## config.mk

```make
export PLATFORM = asap7
export DESIGN_NAME = rv_mem_arbiter
export DESIGN_NICKNAME = d
export VERILOG_FILES = /design/src/rtl/rv_mem_arbiter.sv
export SDC_FILE = /design/constraint.sdc
export NUM_CORES = 1
export LEC_CHECK = 0
export BUFFER_PORTS_ARGS = -buffer_cell BUFx2_ASAP7_75t_R
export CORE_AREA = 1 1 9.4 9.6
export CORNER = TC
export CTS_CLUSTER_DIAMETER = 5
export DETAILED_ROUTE_END_ITERATION = 16
export DIE_AREA = 0 0 10.4 10.6
export GPL_TIMING_DRIVEN = 0
export PLACE_DENSITY = 0.86
export SETUP_SLACK_MARGIN = 2.0
export SYNTH_ARGS = -nofsm -noshare
export SYNTH_HDL_FRONTEND = slang
export SYNTH_SLANG_ARGS = --single-unit
```

## constraint.sdc

```tcl
# times in ps, capacitances in fF
create_clock -name clk -period 903 [get_ports clk]
set_clock_uncertainty 15 [all_clocks]
set_input_delay 270.9 -clock clk [delete_from_list [all_inputs] [get_ports clk]]
set_output_delay 270.9 -clock clk [all_outputs]
set_load 3 [all_outputs]
```

## src/rtl/rv_mem_arbiter.sv

```systemverilog
// Three-way arbiter for one single-port memory: core fetch, core load/store and debug/loader.
// Grants are combinational from the current requests; read data returns one cycle after the grant.
module rv_mem_arbiter #(
  parameter int unsigned AW         = 12,
  parameter int unsigned DW         = 32,
  parameter int unsigned STARVE_MAX = 4
) (
  input  logic            clk,
  input  logic            rst_n,
  input  logic            if_req,
  input  logic [AW-1:0]   if_addr,
  output logic            if_gnt,
  output logic            if_rvalid,
  output logic [DW-1:0]   if_rdata,
  input  logic            ls_req,
  input  logic            ls_we,
  input  logic [DW/8-1:0] ls_wstrb,
  input  logic [AW-1:0]   ls_addr,
  input  logic [DW-1:0]   ls_wdata,
  output logic            ls_gnt,
  output logic            ls_rvalid,
  output logic [DW-1:0]   ls_rdata,
  input  logic            dbg_req,
  input  logic            dbg_we,
  input  logic            dbg_lock,
  input  logic [AW-1:0]   dbg_addr,
  input  logic [DW-1:0]   dbg_wdata,
  output logic            dbg_gnt,
  output logic            dbg_rvalid,
  output logic [DW-1:0]   dbg_rdata,
  output logic            mem_ce,
  output logic            mem_we,
  output logic [DW/8-1:0] mem_wstrb,
  output logic [AW-1:0]   mem_addr,
  output logic [DW-1:0]   mem_wdata,
  input  logic [DW-1:0]   mem_rdata,
  output logic            locked
);

  localparam int unsigned SW = DW / 8;
  localparam int unsigned CW = $clog2(STARVE_MAX + 1);

  typedef enum logic [1:0] {OWN_NONE, OWN_IF, OWN_LS, OWN_DBG} owner_e;

  logic          lock_q, lock_d;
  logic          rr_ls_last_q, rr_ls_last_d;
  logic [CW-1:0] starve_cnt_q, starve_cnt_d;
  owner_e        resp_owner_q, resp_owner_d;

  logic core_req_c, pick_ls_c;
  logic gnt_if_c, gnt_ls_c, gnt_dbg_c;

  // Grant selection; nothing is granted while reset is held.
  always_comb begin
    gnt_if_c   = 1'b0;
    gnt_ls_c   = 1'b0;
    gnt_dbg_c  = 1'b0;
    core_req_c = if_req | ls_req;
    pick_ls_c  = ls_req & (~if_req | ~rr_ls_last_q);
    if (rst_n) begin
      if (lock_q) begin
        gnt_dbg_c = dbg_req;
      end else if ((starve_cnt_q == CW'(STARVE_MAX)) && core_req_c) begin
        gnt_ls_c = pick_ls_c;
        gnt_if_c = ~pick_ls_c;
      end else if (dbg_req) begin
        gnt_dbg_c = 1'b1;
      end else if (core_req_c) begin
        gnt_ls_c = pick_ls_c;
        gnt_if_c = ~pick_ls_c;
      end
    end
  end

  // Next state for lock, fairness, starvation counter and response owner.
  always_comb begin
    lock_d       = lock_q;
    rr_ls_last_d = rr_ls_last_q;
    starve_cnt_d = starve_cnt_q;
    resp_owner_d = OWN_NONE;

    lock_d = lock_q ? dbg_lock : (gnt_dbg_c & dbg_lock);

    if (gnt_ls_c) rr_ls_last_d = 1'b1;
    if (gnt_if_c) rr_ls_last_d = 1'b0;

    if (gnt_if_c || gnt_ls_c || !core_req_c) begin
      starve_cnt_d = '0;
    end else if (gnt_dbg_c && !lock_q && (starve_cnt_q != CW'(STARVE_MAX))) begin
      starve_cnt_d = starve_cnt_q + CW'(1);
    end

    if (gnt_if_c)                 resp_owner_d = OWN_IF;
    else if (gnt_ls_c && !ls_we)  resp_owner_d = OWN_LS;
    else if (gnt_dbg_c && !dbg_we) resp_owner_d = OWN_DBG;
  end

  always_ff @(posedge clk or negedge rst_n) begin
    if (!rst_n) begin
      lock_q       <= 1'b0;
      rr_ls_last_q <= 1'b0;
      starve_cnt_q <= '0;
      resp_owner_q <= OWN_NONE;
    end else begin
      lock_q       <= lock_d;
      rr_ls_last_q <= rr_ls_last_d;
      starve_cnt_q <= starve_cnt_d;
      resp_owner_q <= resp_owner_d;
    end
  end

  // Memory port mux from the winner.
  always_comb begin
    mem_ce    = gnt_if_c | gnt_ls_c | gnt_dbg_c;
    mem_we    = 1'b0;
    mem_wstrb = '0;
    mem_addr  = '0;
    mem_wdata = '0;
    if (gnt_if_c) begin
      mem_addr = if_addr;
    end else if (gnt_ls_c) begin
      mem_we    = ls_we;
      mem_wstrb = ls_wstrb;
      mem_addr  = ls_addr;
      mem_wdata = ls_wdata;
    end else if (gnt_dbg_c) begin
      mem_we    = dbg_we;
      mem_wstrb = {SW{1'b1}};
      mem_addr  = dbg_addr;
      mem_wdata = dbg_wdata;
    end
  end

  assign if_gnt     = gnt_if_c;
  assign ls_gnt     = gnt_ls_c;
  assign dbg_gnt    = gnt_dbg_c;
  assign if_rvalid  = (resp_owner_q == OWN_IF);
  assign ls_rvalid  = (resp_owner_q == OWN_LS);
  assign dbg_rvalid = (resp_owner_q == OWN_DBG);
  assign if_rdata   = mem_rdata;
  assign ls_rdata   = mem_rdata;
  assign dbg_rdata  = mem_rdata;
  assign locked     = lock_q;

endmodule
```

Word-level counts from Yosys, hierarchy flattened --
Cells that the tools add are included.
Storage, ports and cells: register bits 7, input port bits 144, output and inout port bits 153
Cells by class: mux-type cells 34, bitwise operators 9, equality and inequality tests 5, add/subtract/negate cells 1, reduce and logical (&&, ||, !) cells 13
Operator list (count):
- two-way mux 32 bit | 3
- two-way mux 12 bit | 3
- two-way mux 1 bit | 20
- two-way mux 4 bit | 3
- two-way mux 2 bit | 3
- two-way mux 3 bit | 2
- logical AND 1 bit | 5
- equality test 2 bit (second input constant) | 2
- zero test 1 bit | 4
- bitwise OR 1 bit | 4
- nonzero test 2 bit | 2
- adder 3 x 1 -> 3 bit (second input constant) | 1
- equality test 3 bit (second input constant) | 1
- != test 3 bit (second input constant) | 1
- NOT 1 bit | 3
- bitwise AND 1 bit | 2
- equality test 2 x 1 -> 1 bit (second input constant) | 1
- logical OR 1 bit | 2

Logic depth before layout (Yosys ltp) --
depth after elaboration 12, mapped depth 7, gate-level depth less buffers 5

Least setup slack after synthesis --
OpenSTA, ideal clock, no wires.
path kind in2out, start point input port ls_req, end point output port mem_addr[10], arrival 431.0 ps, setup slack 186.1 ps, stages 5, path buffers 1, cells stage by stage OR2x6 AND5x2 NOR2x2 BUFx6f AO222x2
On the way: word-level cells in the longest chain between the ends 8, elaborated cells on any way between the ends 20, classes of those cells mux (16); bitwise (3); reduce/logical (1)
Ends and longest elaborated chain:
- start, declared | line 15 | input logic ls_req,
- bitwise AND 1 bit / bitwise OR 1 bit (equally long branches) | line 59, 58
- two-way mux 1 bit, or another cell as far along | line 68 | end else if (core_req_c) begin
- two-way mux 1 bit (on tied branches) | line 66, 63, 68
- two-way mux 1 bit (on tied branches) | line 63, 61, 66
- two-way mux 1 bit (on tied branches) | line 61, 60, 63
- two-way mux 1 bit, or another cell as far along | line 60 | if (rst_n) begin
- two-way mux 12 bit / two-way mux 1 bit (equally long branches) | line 121, 60
- two-way mux 12 bit * | line 119 | if (gnt_if_c) begin
- end, declared | line 34 | output logic [AW-1:0] mem_addr,
Every way passes the cells marked *; elsewhere a longest branch is shown, timed or not.

Final worst setup path --
start point input port rst_n, end point output port mem_addr[9]
On the way: word-level cells in the longest chain between the ends 4, elaborated cells on any way between the ends 6, classes of those cells mux (6)
Ends and longest elaborated chain:
- start, declared | line 9 | input logic rst_n,
- two-way mux 1 bit | line 60
- two-way mux 12 bit | line 126 | end else if (gnt_dbg_c) begin
- two-way mux 12 bit | line 121 | end else if (gnt_ls_c) begin
- two-way mux 12 bit * | line 119
Marked as above.

==> results.toml <==
[status]
status = "complete, no violations"

[sta]
min_period_over_period = 0.877
setup_tns_ps = 0
rsz0062_at_grt = "no"
slew_headroom = 0.808
worst-slew-pin-transition_ps = 61.5
period_needed_ps = 792
slew_viol_final = 0
hold_violations = 0
setup_ws_ps = 111
setup_violations = 0
fmax_mhz = 1260

[power_and_ir_drop]
power_per_cell_area_nw_per_um2 = 1760
leakagePower_nw = 39.1
ir_drop_v = 0.000380

[finish]
antenna_cells = 0
drive_above_1_share = 0.901
synthToLayoutAreaGrowth_pct = 98.8
fin_nets = 622

[clock_network]
post-cts-setup-buffers = 0
cts.hold.buffers_added = 0
cts_resized = 0
htree_levels = 1
cts.sinks = 7
cts_buffers = 3
clk_latency_ps = 37
path_clk_slew_ps = 15
clk_path_buf_depth = 2
cts_root_buffer = "BUFx2"
cts_tree = "built"

[global_route]
grt_max_degree = 11
grt_usage = 0.113
grt_overflow = 0
grt_pass1_vias = 3222
grt_pass1_wl_mm = 1.59

[synthesis]
synth_ff_type = "DFFASRHQNx1"
synth_warnings = 1
syn_area_um2 = 21.9
ys_seq_area_frac = 0.121
synth_compound_area_frac = 0.389
synth_seq_cells = 7
async_flop_share = 1.00
synth_xor_area_frac = 0.00733
synth_comb_area_leader = "buffers and inverters"
syn_area_per_cell_um2 = 0.108
syn_inst = 203
synthSimpleGateAreaFrac = 0.0887
synthAdderAreaFrac = 0
yosysUniqueCellTypes = 26

[setup_path]
startpoint = "rst_n"
crit_required_ps = 617
r2r_cells = 6
crit_type = "input pin to output pin"
r2r-start = "starve_cnt_q[1]"
crit_path_start_kind = "input pin"
cp_data_arrival_time_ps = 506
reg2reg_to = "resp_owner_q[1]"
cp_max_fo = 10
regToRegSetupSlack_ps = 631
critical_path.endpoint_type = "output pin"

[floorplanning]
core_area_um2 = 70.1
boundaryPins = 297
die-area_um2 = 110
rows = 31
die_w_um = 10.4
fp.dieH_um = 10.6
start_util = 0.312

[routing]
wl_per_cell_um = 2.03
vias_per_cell = 5.72
drt_wl_total_mm = 1.09
drt_iter0_markers = 48
num_vias = 3083
drtPass1Iterations = 4
drc = 0
ant_nets = 0

[worst_hold_path]
hold_end = "rr_ls_last_q"
hold_path_startpoint = "rr_ls_last_q"
hold_depth = 1
hold_class = "flop to flop"

[place]
preCtsSetupSlack_ps = 115
numPortBuffers = 264
dp_hpwl_mm = 1.02
globalplace.congestion = 0.605

[run]
maxCapViolations = 0
[state kept, by name, summed over array words and instances, names as in the netlist]
name and cells:
starve_cnt_q 3, rr_ls_last_q 1, locked 1, resp_owner_q 2
[metal layers]
metal,global-route usage,wire [um],vias up
M1,-,-,1175
M5,0.0731,151,0
M6,0,0,0
M7,0,0,-
M3,0.208,423,362
M2,0.173,277,1383
M4,0.112,240,163
[worst max-delay path by stage]
stage / to / slack [ps] / depth (start not counted)
2_1_floorplan: mem_addr[10] / 186 / 5
3_3_place_gp: mem_addr[7] / 118 / 7
3_5_place_dp: mem_addr[9] / 115 / 7
4_1_cts: mem_addr[9] / 114 / 7
5_1_grt: mem_addr[9] / 106 / 7
6_report: mem_addr[9] / 111 / 7
[cells by family after synthesis]
group,Yosys count
XOR/XNOR,1
other,1
AND/OR/NAND/NOR,17
buffers and inverters,117
flip-flops,7
AO/OA/AOI/OAI,60
[report_power, final]
part,internal (mW),total (mW),switching [mW]
combinational,0.0309,0.0583,0.0273
clock,0.00446,0.00791,0.00345
sequential,0.00852,0.0101,0.00160
[final cells by class]
class | instances | area (um2)
Timing Repair Buffer | 264 | 19.2
Sequential cell | 7 | 2.65
Tie cell | 7 | 0.306
Tap cell | 62 | 1.81
Buffer | 108 | 8.15
Clock buffer | 4 | 0.292
Inverter | 9 | 0.408
Fill cell | 409 | 26.6
Multi-Input combinational cell | 78 | 10.6
[critical path: stages]
cell	delay, ps
BUFx2	29
NAND2x1	40
AO21x1	28
NOR3x1	28
BUFx3	36
AO222x2	44
BUFx2	25
[stage by stage]
step                      hold WS [ps]  instance area [um2]  power (mW)  instances  utilization
final                             50.5                 43.5      0.0763        539        0.621
after global routing              52.5                 43.5      0.0790        539        0.621
after CTS                         50.7                 43.5      0.0766        539        0.621
after detailed placement          50.9                 43.2      0.0687        535        0.616
after global placement            50.8                 43.2      0.0681        535        0.616
after floorplan                   48.2                 22.1      0.0445        209            -
[Yosys cell counts (2+ instances only)]
cell,number,area [um2]
BUFx3,6,0.525
BUFx2,99,7.22
AND4x1,2,0.204
DFFASRHQNx1,7,2.65
NOR2x1,2,0.175
OA21x2,2,0.204
BUFx6f,2,0.292
OR3x1,3,0.262
AO222x2,12,2.10
OAI21x1,3,0.350
NAND2x1,3,0.262
AND3x1,2,0.175
AO22x2,34,4.96
AO21x1,7,0.612
INVx1,8,0.350
[cells in the final DEF, fill, tap and decap left out, types with 2 or more instances in the layout]
master	Yosys	layout
INVx1	8	8
AO22x2	34	34
NAND2x1	3	3
NOR2x1	2	2
BUFx6f	2	2
AND4x1	2	2
OAI21x1	3	3
AO222x2	12	12
BUFx2	99	367
OA21x2	2	2
DFFASRHQNx1	7	7
OR3x1	3	3
AO21x1	7	7
BUFx3	6	6
TIEHIx1	1	7
AND3x1	2	2
Note: power is estimated with default switching activity, not from simulation.
